[src/rtl/cache_ctrl.sv]
// Cache controller: serves CPU word accesses through a 16-set, 4-word-line write-back cache,
// running write-back / write-allocate miss sequences against word-granular main memory.
module cache_ctrl #(
  parameter int unsigned TAG_W  = 5,
  parameter int unsigned IDX_W  = 4,
  parameter int unsigned WRD_W  = 2,
  parameter int unsigned DATA_W = 16,
  localparam int unsigned ADDR_W = TAG_W + IDX_W + WRD_W
) (
  input  logic              clk,
  input  logic              rst,
  // CPU side
  input  logic              cpu_req,
  input  logic              cpu_we,
  input  logic [ADDR_W-1:0] cpu_addr,
  input  logic [DATA_W-1:0] cpu_wdata,
  output logic [DATA_W-1:0] cpu_rdata,
  output logic              cpu_ready,
  output logic              busy,
  // cache side
  output logic              c_enable,
  output logic              c_rst,
  output logic [IDX_W-1:0]  c_index,
  output logic [WRD_W-1:0]  c_word,
  output logic              c_comp,
  output logic              c_write,
  output logic [TAG_W-1:0]  c_tag,
  output logic [DATA_W-1:0] c_wdata,
  output logic              c_valid,
  input  logic              c_hit,
  input  logic              c_dirty,
  input  logic [TAG_W-1:0]  c_tag_out,
  input  logic [DATA_W-1:0] c_rdata,
  input  logic              c_vld,
  input  logic              c_ack,
  // memory side
  output logic              mem_req,
  output logic              mem_we,
  output logic [ADDR_W-1:0] mem_addr,
  output logic [DATA_W-1:0] mem_wdata,
  input  logic [DATA_W-1:0] mem_rdata,
  input  logic              mem_ack
);

  typedef enum logic [2:0] {
    StInit, StIdle, StLookup, StWbCache, StWbMem, StFillMem, StFillCache
  } state_e;

  // Four-phase cache handshake: wait for ack low, hold enable until ack, wait for release.
  typedef enum logic [1:0] {CpWait, CpReq, CpRel} cphase_e;

  state_e            state;
  cphase_e           cph;
  logic [WRD_W-1:0]  k;

  logic              req_we;
  logic [TAG_W-1:0]  req_tag;
  logic [IDX_W-1:0]  req_idx;
  logic [WRD_W-1:0]  req_word;
  logic [DATA_W-1:0] req_wdata;
  logic [TAG_W-1:0]  victim_tag;

  logic              cap_hit, cap_dirty, cap_vld;
  logic [TAG_W-1:0]  cap_tag;
  logic [DATA_W-1:0] cap_data;
  logic [DATA_W-1:0] mem_word;

  logic c_access, mem_access;
  logic c_launch, c_got, c_done;
  logic m_launch, m_done;

  logic              f_rst, f_comp, f_write, f_valid;
  logic [IDX_W-1:0]  f_index;
  logic [WRD_W-1:0]  f_word;
  logic [TAG_W-1:0]  f_tag;
  logic [DATA_W-1:0] f_wdata;
  logic [ADDR_W-1:0] m_addr;

  always_comb begin
    c_access   = (state == StInit) || (state == StLookup) ||
                 (state == StWbCache) || (state == StFillCache);
    mem_access = (state == StWbMem) || (state == StFillMem);
    // IDLE launches the lookup straight from the CPU inputs to save a cycle on hits.
    c_launch   = (cph == CpWait) && !c_ack && (c_access || (state == StIdle && cpu_req));
    c_got      = (cph == CpReq) && c_ack;
    c_done     = (cph == CpRel) && !c_ack;
    m_launch   = mem_access && !mem_req;
    m_done     = mem_access && mem_req && mem_ack;
  end

  always_comb begin
    f_rst   = 1'b0;
    f_comp  = 1'b0;
    f_write = 1'b0;
    f_valid = 1'b0;
    f_index = req_idx;
    f_word  = k;
    f_tag   = req_tag;
    f_wdata = mem_word;
    unique case (state)
      StInit: f_rst = 1'b1;
      StIdle: begin
        f_comp  = 1'b1;
        f_write = cpu_we;
        f_valid = 1'b1;
        f_index = cpu_addr[WRD_W +: IDX_W];
        f_word  = cpu_addr[WRD_W-1:0];
        f_tag   = cpu_addr[ADDR_W-1 -: TAG_W];
        f_wdata = cpu_wdata;
      end
      StLookup: begin
        f_comp  = 1'b1;
        f_write = req_we;
        f_valid = 1'b1;
        f_word  = req_word;
        f_wdata = req_wdata;
      end
      StWbCache: f_tag = victim_tag;
      StFillCache: begin
        f_write = 1'b1;
        f_valid = 1'b1;
      end
      StWbMem, StFillMem: ;
    endcase
  end

  always_comb begin
    m_addr = {req_tag, req_idx, k};
    if (state == StWbMem) m_addr = {victim_tag, req_idx, k};
  end

  always_ff @(posedge clk) begin
    if (rst) begin
      state      <= StInit;
      cph        <= CpWait;
      k          <= '0;
      req_we     <= 1'b0;
      req_tag    <= '0;
      req_idx    <= '0;
      req_word   <= '0;
      req_wdata  <= '0;
      victim_tag <= '0;
      cap_hit    <= 1'b0;
      cap_dirty  <= 1'b0;
      cap_vld    <= 1'b0;
      cap_tag    <= '0;
      cap_data   <= '0;
      mem_word   <= '0;
      cpu_rdata  <= '0;
      cpu_ready  <= 1'b0;
      busy       <= 1'b0;
      c_enable   <= 1'b0;
      c_rst      <= 1'b0;
      c_index    <= '0;
      c_word     <= '0;
      c_comp     <= 1'b0;
      c_write    <= 1'b0;
      c_tag      <= '0;
      c_wdata    <= '0;
      c_valid    <= 1'b0;
      mem_req    <= 1'b0;
      mem_we     <= 1'b0;
      mem_addr   <= '0;
      mem_wdata  <= '0;
    end else begin
      cpu_ready <= 1'b0;
      busy      <= 1'b1;

      if (c_launch) begin
        c_enable <= 1'b1;
        c_rst    <= f_rst;
        c_index  <= f_index;
        c_word   <= f_word;
        c_comp   <= f_comp;
        c_write  <= f_write;
        c_tag    <= f_tag;
        c_wdata  <= f_wdata;
        c_valid  <= f_valid;
        cph      <= CpReq;
      end else if (c_got) begin
        c_enable  <= 1'b0;
        c_rst     <= 1'b0;
        cap_hit   <= c_hit;
        cap_dirty <= c_dirty;
        cap_vld   <= c_vld;
        cap_tag   <= c_tag_out;
        cap_data  <= c_rdata;
        cph       <= CpRel;
      end else if (c_done) begin
        cph <= CpWait;
      end

      if (m_launch) begin
        mem_req   <= 1'b1;
        mem_we    <= (state == StWbMem);
        mem_addr  <= m_addr;
        mem_wdata <= cap_data;
      end else if (m_done) begin
        mem_req  <= 1'b0;
        mem_we   <= 1'b0;
        mem_word <= mem_rdata;
      end

      unique case (state)
        StInit: begin
          if (c_done) begin
            busy  <= 1'b0;
            state <= StIdle;
          end
        end
        StIdle: begin
          if (cpu_req) begin
            req_we    <= cpu_we;
            req_tag   <= cpu_addr[ADDR_W-1 -: TAG_W];
            req_idx   <= cpu_addr[WRD_W +: IDX_W];
            req_word  <= cpu_addr[WRD_W-1:0];
            req_wdata <= cpu_wdata;
            state     <= StLookup;
          end else begin
            busy <= 1'b0;
          end
        end
        StLookup: begin
          if (c_done) begin
            if (cap_hit) begin
              cpu_ready <= 1'b1;
              if (!req_we) cpu_rdata <= cap_data;
              busy  <= 1'b0;
              state <= StIdle;
            end else if (cap_vld && cap_dirty) begin
              victim_tag <= cap_tag;
              state      <= StWbCache;
            end else begin
              state <= StFillMem;
            end
          end
        end
        StWbCache: begin
          if (c_done) state <= StWbMem;
        end
        StWbMem: begin
          if (m_done) begin
            k     <= k + 1'b1;
            state <= (&k) ? StFillMem : StWbCache;
          end
        end
        StFillMem: begin
          if (m_done) state <= StFillCache;
        end
        StFillCache: begin
          if (c_done) begin
            k     <= k + 1'b1;
            state <= (&k) ? StLookup : StFillMem;
          end
        end
      endcase
    end
  end

endmodule
[config.mk]
export PLATFORM = asap7
export DESIGN_NAME = cache_ctrl
export DESIGN_NICKNAME = d
export VERILOG_FILES = /design/src/rtl/cache_ctrl.sv
export SDC_FILE = /design/constraint.sdc
export NUM_CORES = 1
export LEC_CHECK = 0
export ABC_AREA = 1
export BUFFER_PORTS_ARGS = -buffer_cell BUFx2_ASAP7_75t_R
export CAP_MARGIN = 10
export CORE_MARGIN = 3
export CORE_UTILIZATION = 50
export CORNER = TC
export CTS_BUF_LIST = BUFx16f_ASAP7_75t_R
export DETAILED_ROUTE_END_ITERATION = 12
export PLACE_DENSITY_LB_ADDON = 0.3
export SLEW_MARGIN = 20
export SYNTH_ARGS = -nofsm -noshare
export SYNTH_HDL_FRONTEND = slang
export SYNTH_SLANG_ARGS = --single-unit
[constraint.sdc]
# times in ps, capacitances in fF
create_clock -name clk -period 800 [get_ports clk]
set_input_delay 160 -clock clk [delete_from_list [all_inputs] [get_ports clk]]
set_output_delay 160 -clock clk [all_outputs]
set_load 5 [all_outputs]
## Word-level counts from Yosys, hierarchy flattened

Cells that the tools add are included.
Widths: inputs -> output; s select.

- Bits in registers: 159
- Input port bits: 73
- Output and inout bits: 79
- Word-level logic and storage cells: 128

- Add/subtract/negate cells: 1
- Eq/ne operators: 15
- Muxes and demuxes: 39
- Bitwise gates (word level): 6
- Reductions and logical operators: 35

Operator list:

| cell | number |
|---|---|
| $mux 3 | 11 |
| $pmux 16 s2 | 1 |
| $pmux 3 s7 | 1 |
| $mux 1 | 15 |
| $ne 2x2->1 const B | 7 |
| $mux 11 | 1 |
| $pmux 5 s2 | 1 |
| $eq 3x3->1 const B | 3 |
| $logic_and 1x1->1 | 9 |
| $mux 2 | 4 |
| $pmux 2 s2 | 2 |
| $reduce_and 2->1 | 4 |
| $reduce_and 4->1 | 2 |
| $reduce_bool 2->1 | 4 |
| $reduce_and 7->1 | 1 |
| $eq 3x2->1 const B | 2 |
| $not 1->1 | 6 |
| $pmux 1 s3 | 2 |
| $reduce_or 3->1 | 2 |
| $logic_or 1x1->1 | 5 |
| $mux 4 | 1 |
| $reduce_or 2->1 | 2 |
| $eq 3x1->1 const B | 1 |
| $logic_not 3->1 | 1 |
| 7 further kinds | 8 |

## Depth between registers and ports, before layout

Gate-level depths: netlist of run 1.

- Word-level depth: 8
- Mapped depth: 9
- Depth with buffers taken out: 8

## Least setup slack after synthesis of run 1

Ideal clock, no wire load.

- Kind: input-to-reg
- Start: in rst
- End: reg c_tag[1]
- Setup time: 20.3 ps
- Arrival time: 323.4 ps
- Required time: 779.7 ps
- Path slack: 456.3 ps
- Stages: 6
- Path buffers: 3
- Path through: BUFx2 > INVx1 > BUFx2 > BUFx2 > OAI21x1 > NOR2x1

RTL lines:

| item | RTL line | source |
|---|---|---|
| start: declaration | 11 | `input logic rst,` |
| end signal: assignment | 176 | `c_tag <= f_tag;` |
| end: declaration | 27 | `output logic [TAG_W-1:0] c_tag,` |

## Worst setup path in the final report of run 1

- Start: reg state[0]
- End: reg c_index[0]

- Longest elaborated chain between the ends: 6
- Elaborated cells on any way between the ends: 12
- Classes of those cells: eq/ne (4); mux (1); reduce/logical (7)

RTL lines:

| item | RTL line | source |
|---|---|---|
| start: declaration | 52 | `state_e state;` |
| start signal: assignment | 134 | `state <= StInit;` |
| start signal: assignment | 208 | `state <= StIdle;` |
| start signal: assignment | 218 | `state <= StLookup;` |
| $eq 3x2->1 / $logic_not 3->1 (equally long branches) | 80 | `c_access = (state == StInit) \|\| (state == StLookup) \|\|` |
| $logic_or 1x1->1 (2 in a row) | 80 |  |
| $logic_or 1x1->1 | 81 | `(state == StWbCache) \|\| (state == StFillCache);` |
| $logic_or 1x1->1 | 84 | `c_launch = (cph == CpWait) && !c_ack && (c_access \|\| (state == StIdle && cpu_req));` |
| $logic_and 1x1->1 | 84 |  |
| end signal: assignment | 172 | `c_index <= f_index;` |
| end: declaration | 23 | `output logic [IDX_W-1:0] c_index,` |

Parallel ways exist; a longest one is shown, timed or not.
A chain may end at the register's enable or synchronous reset.

==> flow_metrics.py, run 1 <==
metrics = {
    "yosys": {
        "syn_avg_cell_area_um2": 0.126,
        "syn_inst": 908,
        "yosys_register_bits": 159,
        "synth_nets": 981,
        "ys_seq_area_share_pct": 40.5,
        "synth.distinct_cells": 27,
        "synth.cell_area_um2": 114,
        "synthArstFlopShare_pct": 0,
        "ys.flop_type": "DFFHQNx1",
        "yosys_warnings": 1,
    },
    "clock_tree": {
        "clkTransAtPathRegs_ps": 15,
        "clock_sinks": 159,
        "clock_latency_ps": 69,
        "ctsRootBufferMaster": "BUFx16f",
        "cts_hold_buf": 0,
        "cts_resized": 0,
        "numCtsBuffers": 17,
        "clk_path_buf_depth": 2,
        "h-tree-depth": 4,
        "cts_setup_buffers": 0,
        "cts_tree": "built",
    },
    "sta": {
        "finalMaxSlewViolations": 0,
        "tightest_slew_ps": 215,
        "fmax_mhz": 2150,
        "slew_headroom_pct": 32.7,
        "finalSetupViolCount": 0,
        "period_minus_slack_ps": 464,
        "whs_ps": 52.7,
        "final_hold_viol_count": 0,
        "period_share_pct": 58.0,
        "skew_ps": 15.3,
        "tns_ps": 0,
        "rsz0062_at_grt": "no",
    },
    "power": {
        "max-vdd-ir-drop_v": 0.00293,
        "p_int_mw": 0.619,
        "clockPowerShare_pct": 29.1,
        "pwr-share-seq_pct": 34.9,
        "switchingPower_mw": 0.392,
        "p_sw_share_pct": 38.8,
        "leakage_nw": 123,
        "power_frac_comb_pct": 36.1,
        "p_per_area_mw_per_mm2": 7550,
    },
    "worst_setup_path": {
        "cp-end-kind": "flop",
        "r2r_cells": 8,
        "critPathKind": "reg2reg",
        "critPathLaunchType": "flop",
        "critPathMaxFanout": 24,
        "worst_ep_arrival_time_ps": 514,
        "rrSetupSlack_ps": 336,
        "cp_data_required_time_ps": 850,
    },
    "floorplan": {
        "rows": 55,
        "die_h_um": 21.1,
        "die_w_um": 21.1,
        "core_area_um2": 224,
        "die_area_um2": 446,
        "io_pins": 152,
        "start_util_pct": 51.2,
    },
    "drt": {
        "drtPass1Iterations": 4,
        "num_vias": 7832,
        "drt-total-wl_mm": 2.63,
        "drcViolationCount": 0,
        "routed_via_density": 6.80,
        "drtIter0Drc": 116,
        "ant_nets": 0,
        "wl_per_cell_um": 2.28,
    },
    "global_routing": {
        "grt_usage_pct": 7.02,
        "overflow": 0,
        "grt_pass1_vias": 7292,
        "grt_max_degree": 58,
        "grt_pass1_wl_mm": 4.02,
    },
    "hold_path": {
        "hold_path_depth": 1,
        "hp-class": "reg2reg",
    },
    "placement": {
        "io_buffers": 151,
        "dp_hpwl_mm": 1.94,
        "gp_congestion": 0.535,
    },
    "cells_and_area": {
        "fill_cells": 1205,
        "utilization_pct": 59.9,
        "layout.nets": 1102,
        "area.sequential_um2": 46.4,
        "multi_input_area_um2": 57.3,
        "insertedDiodeCount": 0,
        "drive_gt1_share_pct": 32.1,
        "area_growth_pct": 17.0,
    },
    "outcome": {
        "status": "completed",
    },
    "flow_run": {
        "cap_violations": 0,
    },
}
-- power groups by stage --
stage / logic, mW / registers (mW) / clock network [mW]
4_1_cts: 0.369 / 0.353 / 0.295
3_5_place_dp: 0.367 / 0.360 / 0
2_1_floorplan: 0.313 / 0.354 / 0
6_report: 0.364 / 0.352 / 0.294
5_1_grt: 0.386 / 0.355 / 0.302
3_3_place_gp: 0.365 / 0.360 / 0
-- cells in the final DEF (no fill, tap or decap), types with 18 or more instances in the layout --
master    count
BUFx2       150
DFFHQNx1    159
NAND2x1      66
NAND3x1      26
AOI21x1      81
INVx1       119
OAI21x1      42
BUFx16f      18
OA21x2      101
AND4x1       23
AO21x1       51
NOR2x1      119
-- layout make-up --
| cell class | count | share of cell area, % |
|---|---|---|
| multi-input cells | 559 | 42.8 |
| flip-flops and latches | 159 | 34.6 |
| repair buffers | 163 | 9.10 |
| inverters | 129 | 4.38 |
| clock buffers | 18 | 4.31 |
| clock inverters | 14 | 2.40 |
| well taps | 110 | 2.40 |
-- synthesized netlist by cell type (2+ instances only) --
library cell / count / area [µm²]
OA211x2: 17 / 1.98
INVx4: 2 / 0.175
OR3x1: 17 / 1.49
BUFx6f: 3 / 0.437
NAND3x1: 26 / 4.17
AOI21x1: 81 / 9.45
AND3x1: 3 / 0.262
AND4x1: 23 / 2.35
BUFx4f: 3 / 0.350
BUFx2: 43 / 3.13
INVx1: 120 / 5.25
BUFx3: 12 / 1.05
OAI21x1: 42 / 4.90
NOR2x2: 2 / 0.292
NOR2x1: 119 / 10.4
AND2x2: 5 / 0.437
DFFHQNx1: 159 / 46.4
OA21x2: 101 / 10.3
AO21x1: 51 / 4.46
NAND2x1: 66 / 5.77
INVx2: 7 / 0.408
-- final timing paths --
| check | from | end |
|---|---|---|
| worst max-delay path | state[0] | c_index[0] |
| worst min-delay path | mem_wdata[0] | mem_wdata[0] |
| worst max register to register | state[0] | c_index[0] |
| worst min register to register | mem_wdata[0] | mem_wdata[0] |
-- critical path, cell delays in order, from the launching register on --
cell,delay [ps]
DFFHQNx1,112
INVx4,52
NAND3x1,88
BUFx3,62
INVx2,48
NAND2x1,26
OAI21x1,15
NOR2x1,15
NOR2x1,17
-- kinds of logic after synthesis --
kind of cell,Yosys count,synth area share (%)
and+or+nand+nor,264,22.5
AOI/OAI and AO/OA,293,27.3
DFF,159,40.5
xor gates and xnor gates,1,0.140
buffers and inverters,190,9.44
adders and majority gates,1,0.115
-- sequential cells by signal, indices dropped and copies added, names as in the netlist, 11 cells and up --
name / count
mem_addr: 11
c_wdata: 16
mem_wdata: 16
cpu_rdata: 16
req_wdata: 16
cap_data: 16
mem_word: 16
-- metrics by stage --
stage / power [mW] / instances / instance area [µm²] / setup WS, ps
final: 1.01 / 1152 / 134 / 336
after global routing: 1.04 / 1152 / 134 / 314
after CTS: 1.02 / 1150 / 134 / 339
after detailed placement: 0.727 / 1118 / 125 / 321
after global placement: 0.725 / 1118 / 125 / 322
after floorplan: 0.667 / 908 / 114 / 456
-- layer usage --
metal,track usage (%),wire length (µm),vias to the layer above
M1,-,-,3192
M2,14.1,979,4135
M3,12.3,1110,385
M4,4.41,322,120
M5,3.96,219,0
M6,0,0,0
M7,0,0,-
No activity file was read; power rests on OpenSTA's default activity.
==> run 2, diff against run 1 <==
- clock period: 800 -> 480 ps (I/O delays scaled with it)
==> run 2 against run 1 <==
Combinational power rose by 67%; global-route usage hardly changed; cell count about the same; total power is 66% higher; utilization decreased by 0.21 points; cell area is 0.35% lower; sequential cell count unchanged; critical path depth down 2; hold slack about the same; register-to-register slack got worse by 230 ps.
==> flow_metrics.py, run 2 (synthesized netlist as in run 1, its figures left out) <==
metrics = {
    "sta": {
        "final_hold_viol_count": 0,
        "finalSetupViolCount": 0,
        "finalMaxSlewViolations": 0,
        "slew_headroom_pct": 23.3,
        "period_minus_slack_ps": 379,
        "period_share_pct": 79.0,
        "skew_ps": 6.25,
        "tns_ps": 0,
        "whs_ps": 52.8,
        "tightest_slew_ps": 245,
        "rsz0062_at_grt": "no",
        "fmax_mhz": 2640,
    },
    "power": {
        "p_int_mw": 1.03,
        "p_sw_share_pct": 38.6,
        "pwr-share-seq_pct": 35.1,
        "clockPowerShare_pct": 28.7,
        "power_frac_comb_pct": 36.2,
        "switchingPower_mw": 0.647,
        "p_total_mw": 1.67,
        "p_per_area_mw_per_mm2": 12600,
        "max-vdd-ir-drop_v": 0.00588,
        "leakage_nw": 123,
    },
    "cells_and_area": {
        "area_growth_pct": 16.6,
        "utilization_pct": 59.6,
        "final_cell_mix": "DFFHQNx1, BUFx2, INVx1, NOR2x1, OA21x2",
        "fin_area_um2": 133,
        "insertedDiodeCount": 0,
        "layout.nets": 1103,
        "layout_commonest_cell": "DFFHQNx1",
        "drive_gt1_share_pct": 32.1,
    },
    "placement": {
        "placed_cell_area_um2": 125,
        "dp_hpwl_mm": 1.95,
        "io_buffers": 151,
        "gp_congestion": 0.525,
    },
    "clock_tree": {
        "clock_sinks": 159,
        "ctsRootBufferMaster": "BUFx16f",
        "numCtsBuffers": 17,
        "clk_path_buf_depth": 2,
        "cts_resized": 0,
        "cts_hold_buf": 0,
        "cts_tree": "built",
        "h-tree-depth": 4,
        "clkTransAtPathRegs_ps": 16,
        "clock_latency_ps": 61,
        "cts_setup_buffers": 0,
    },
    "floorplan": {
        "io_pins": 152,
        "rows": 55,
        "start_util_pct": 51.2,
        "die_w_um": 21.1,
        "core_area_um2": 224,
        "die_area_um2": 446,
        "die_h_um": 21.1,
    },
    "drt": {
        "drt-total-wl_mm": 2.64,
        "routed_via_density": 6.82,
        "num_vias": 7861,
        "ant_nets": 0,
        "drtIter0Drc": 156,
        "drtPass1Iterations": 4,
        "wl_per_cell_um": 2.29,
        "drcViolationCount": 0,
    },
    "outcome": {
        "status": "completed",
    },
    "global_routing": {
        "grt_usage_pct": 7.04,
        "grt_max_degree": 73,
        "grt_pass1_wl_mm": 4.03,
        "overflow": 0,
        "grt_pass1_vias": 7412,
    },
    "worst_setup_path": {
        "cpPeakStageDelay_ps": 104,
        "crit_family": "buffers and inverters",
        "critPathKind": "reg2reg",
        "crit_buf_inv": 2,
        "cp_data_required_time_ps": 525,
        "critical_path.cell_chain": "INVx4 > MAJx2 > AOI21x1 > INVx2 > NOR2x1 > NOR2x1",
        "slowest_stage": "DFFHQNx1",
        "worst_ep_arrival_time_ps": 424,
        "critPathMaxFanout": 30,
        "cp-end-kind": "flop",
        "critPathLaunchType": "flop",
        "cp_common_cell": "NOR2x1",
    },
    "flow_run": {
        "cap_violations": 0,
    },
    "hold_path": {
        "hp-class": "reg2reg",
    },
}
run 2: per-stage QoR:
stage | worst slack (ps) | cells
5_1_grt | 86.8 | 1153
6_report | 101 | 1153
3_3_place_gp | 104 | 1121
4_1_cts | 105 | 1153
3_5_place_dp | 102 | 1121
2_1_floorplan | 200 | 908
run 2: final cells by class:
type / instances / area, µm²
multi-input cells: 559 / 57.3
repair buffers: 164 / 12.5
clock inverters: 14 / 2.48
fillers: 1191 / 90.3
flip-flops and latches: 159 / 46.4
well taps: 110 / 3.21
clock buffers: 18 / 5.77
inverters: 129 / 5.86
run 2: power by group through the flow:
stage | Sequential (mW) | Clock, mW | Combinational, mW
4_1_cts | 0.588 | 0.483 | 0.616
2_1_floorplan | 0.589 | 0 | 0.521
3_5_place_dp | 0.600 | 0 | 0.614
3_3_place_gp | 0.599 | 0 | 0.610
6_report | 0.587 | 0.481 | 0.607
5_1_grt | 0.591 | 0.496 | 0.641
run 2: worst paths after layout:
check / startpoint / end / slack, ps / cells after the start
max reg2reg: state[0] / c_wdata[3] / 101 / 6
min reg2reg: mem_wdata[6] / mem_wdata[6] / 53 / 1
min: mem_wdata[6] / mem_wdata[6] / 53 / 1
max: state[0] / c_wdata[3] / 101 / 6
run 2: metal layers:
layer	vias to the layer above	track usage (%)	routed length, µm
M2	4156	14.2	961
M7	-	0	0
M5	0	3.86	214
M6	0	0	0
M4	119	4.46	336
M3	392	12.3	1120
M1	3194	-	-
==> run 3, diff against run 2 <==
- ABC_AREA: 1 -> 0
- clock period: 480 -> 370 ps (I/O delays scaled with it)
==> run 3 against run 2 <==
Die area down 4.4%; critical path depth down 1; cell count down 8.1%; first-iteration DRC count up 85%; routed wire length down 3.6%; clock power up 30%; register-to-register slack worse by 72 ps; global-route usage about the same; largest cell class unchanged; largest power group unchanged; highest routed layer unchanged.
==> flow_metrics.py, run 3 <==
metrics = {
    "outcome": {
        "status": "completed",
    },
    "sta": {
        "fin_ws_ps": 28.5,
        "period_minus_slack_ps": 341,
        "rsz0062_at_grt": "no",
        "fmax_mhz": 2930,
        "final_hold_viol_count": 0,
        "slew_headroom_pct": 53.8,
        "period_share_pct": 92.3,
        "finalSetupViolCount": 0,
        "finalMaxSlewViolations": 0,
        "tns_ps": 0,
        "skew_ps": 10.0,
        "tightest_slew_ps": 148,
    },
    "drt": {
        "drt-total-wl_mm": 2.54,
        "num_vias": 7779,
        "drtIter0Drc": 289,
        "routed_via_density": 7.34,
        "wl_per_cell_um": 2.40,
        "drcViolationCount": 0,
        "drtPass1Iterations": 4,
        "ant_nets": 0,
    },
    "floorplan": {
        "die_area_um2": 427,
        "core_area_um2": 209,
        "start_util_pct": 51.3,
        "rows": 53,
        "io_pins": 152,
        "die_h_um": 20.7,
        "die_w_um": 20.7,
    },
    "clock_tree": {
        "h-tree-depth": 4,
        "clock_sinks": 159,
        "cts_resized": 0,
        "cts_tree": "built",
        "numCtsBuffers": 17,
        "ctsRootBufferMaster": "BUFx16f",
        "cts_setup_buffers": 0,
        "cts_hold_buf": 0,
        "clk_path_buf_depth": 2,
        "clock_latency_ps": 63,
        "clkTransAtPathRegs_ps": 13,
    },
    "yosys": {
        "synth_xor_area_share_pct": 0.149,
        "ys_seq_area_share_pct": 43.2,
        "yosys_register_bits": 159,
        "synth.distinct_cells": 34,
        "syn_avg_cell_area_um2": 0.131,
        "syn_inst": 823,
        "synth_nets": 896,
        "synth_compound_area_share_pct": 29.7,
        "yosysTopAreaCellShare_pct": 43.2,
        "synth_fa_ha_area_share_pct": 0.244,
        "synthArstFlopShare_pct": 0,
        "synth.cell_area_um2": 107,
        "synth_area_leaders": "DFFHQNx1, OA211x2, NAND2x1",
        "yosysMostFrequentCell": "DFFHQNx1",
        "synth_simple_gate_area_share_pct": 16.0,
        "ys.flop_type": "DFFHQNx1",
        "synth_comb_area_leader": "compound AO/OA/AOI/OAI gates",
        "synth_common_cells": "DFFHQNx1, OA211x2, INVx1",
        "synth_top_area_cell": "DFFHQNx1",
        "yosys_warnings": 1,
    },
    "worst_setup_path": {
        "rrSetupSlack_ps": 29,
        "cpPeakStageDelay_ps": 99,
        "cp-end-kind": "flop",
        "cp-startpoint": "state[1]",
        "critPathKind": "reg2reg",
        "r2r-end": "mem_word[7]",
        "critical_path.cell_chain": "INVx2 > OR4x1 > BUFx3 > NAND2x1 > OA211x2",
        "cp_data_required_time_ps": 418,
        "critPathMaxFanout": 34,
        "r2r_cells": 5,
        "worst_ep_arrival_time_ps": 389,
        "critPathLaunchType": "flop",
        "r2r-start": "state[1]",
        "endpoint": "mem_word[7]",
        "slowest_stage": "DFFHQNx1",
    },
    "power": {
        "leakage_nw": 119,
        "max-vdd-ir-drop_v": 0.00805,
        "p_per_area_mw_per_mm2": 17600,
        "p_total_mw": 2.21,
    },
    "cells_and_area": {
        "layout.nets": 1014,
        "insertedDiodeCount": 0,
        "layout_commonest_cell": "DFFHQNx1",
        "drive_gt1_share_pct": 40.4,
        "area_growth_pct": 17.0,
        "final_cell_mix": "DFFHQNx1, BUFx2, OA211x2",
    },
    "global_routing": {
        "grt_max_degree": 60,
        "overflow": 0,
        "grt_pass1_wl_mm": 3.86,
        "grt_usage_pct": 7.06,
        "grt_pass1_vias": 7067,
    },
    "placement": {
        "io_buffers": 151,
        "gp_congestion": 0.540,
        "dp_hpwl_mm": 1.84,
        "dp_slack_ps": 32.5,
    },
    "flow_run": {
        "cap_violations": 0,
    },
    "hold_path": {
        "hp-class": "in2reg",
    },
}
==> run 3: changes by cell type in the layout (fill, tap and decap cells not counted), sizes merged, moves of 12 or more <==
| cell | delta |
|---|---|
| AO21 | -12 |
| OA21 | -85 |
| OR3 | +16 |
| NAND3 | -26 |
| AOI211 | +16 |
| AOI21 | -62 |
| AO221 | +13 |
| AND4 | -19 |
| NOR2 | -109 |
| OA211 | +117 |
| AO32 | +13 |
| AO22 | +15 |
| OAI21 | -38 |
| NAND2 | +46 |
==> run 3: through the flow <==
stage               area [µm²]  instances  utilization, %  hold slack, ps
floorplan                  107        823               -            56.4
global placement           118       1028            56.1            58.2
detailed placement         118       1028            56.1            58.2
CTS                        126       1060            60.0            41.2
global route               126       1060            60.0            39.1
finish                     126       1060            60.0            42.5
==> run 3: worst min-delay path by stage <==
stage | start | to | slack, ps | cells past startpoint
after global routing | mem_rdata[3] | mem_word[3] | 39 | 2
after detailed placement | c_index[2] | c_index[2] | 58 | 1
after CTS | c_dirty | cap_dirty | 41 | 2
after floorplan | c_index[0] | c_index[0] | 56 | 1
final | mem_rdata[11] | mem_word[11] | 43 | 2
after global placement | mem_addr[6] | mem_addr[6] | 58 | 1
==> run 3: cell type report <==
type	instances	area, µm²
Sequential cell	159	46.4
Tap cell	106	3.09
Clock inverter	13	2.04
Multi-Input combinational cell	467	49.6
Inverter	126	5.58
Timing Repair Buffer	170	13.0
Fill cell	1136	83.7
Clock buffer	19	6.09
==> run 3: where the power goes <==
| part | internal [mW] | switching, mW |
|---|---|---|
| logic | 0.343 | 0.468 |
| registers | 0.705 | 0.0653 |
| clock network | 0.373 | 0.252 |
| total | 1.42 | 0.786 |
==> run 3: cells by family (layout without fill, tap and decap cells) <==
group | after synthesis | after routing
adder cells (fa/ha/maj) | 2 | 2
buffers and inverters | 197 | 328
AO/OA/AOI/OAI | 271 | 271
XOR/XNOR | 1 | 1
flip-flops | 159 | 159
AND/OR/NAND/NOR | 193 | 193
==> run 3: worst max-delay path: cells and delay by family, from the launching register on <==
kind                   cells  cell delay [ps]
AND/OR/NAND/NOR            2               75
flip-flops                 1               99
buffers and inverters      2              109
AO/OA/AOI/OAI              1               29
==> run 3: routing by layer <==
layer	GRT usage (%)	share of wire [%]	vias up	routed length [µm]
M3	11.6	41	489	1040
M6	0	0	0	0
M4	4.50	15	116	373
M7	0	0	-	0
M5	3.29	6.5	0	164
M2	15.6	38	4100	962
M1	-	-	3074	-
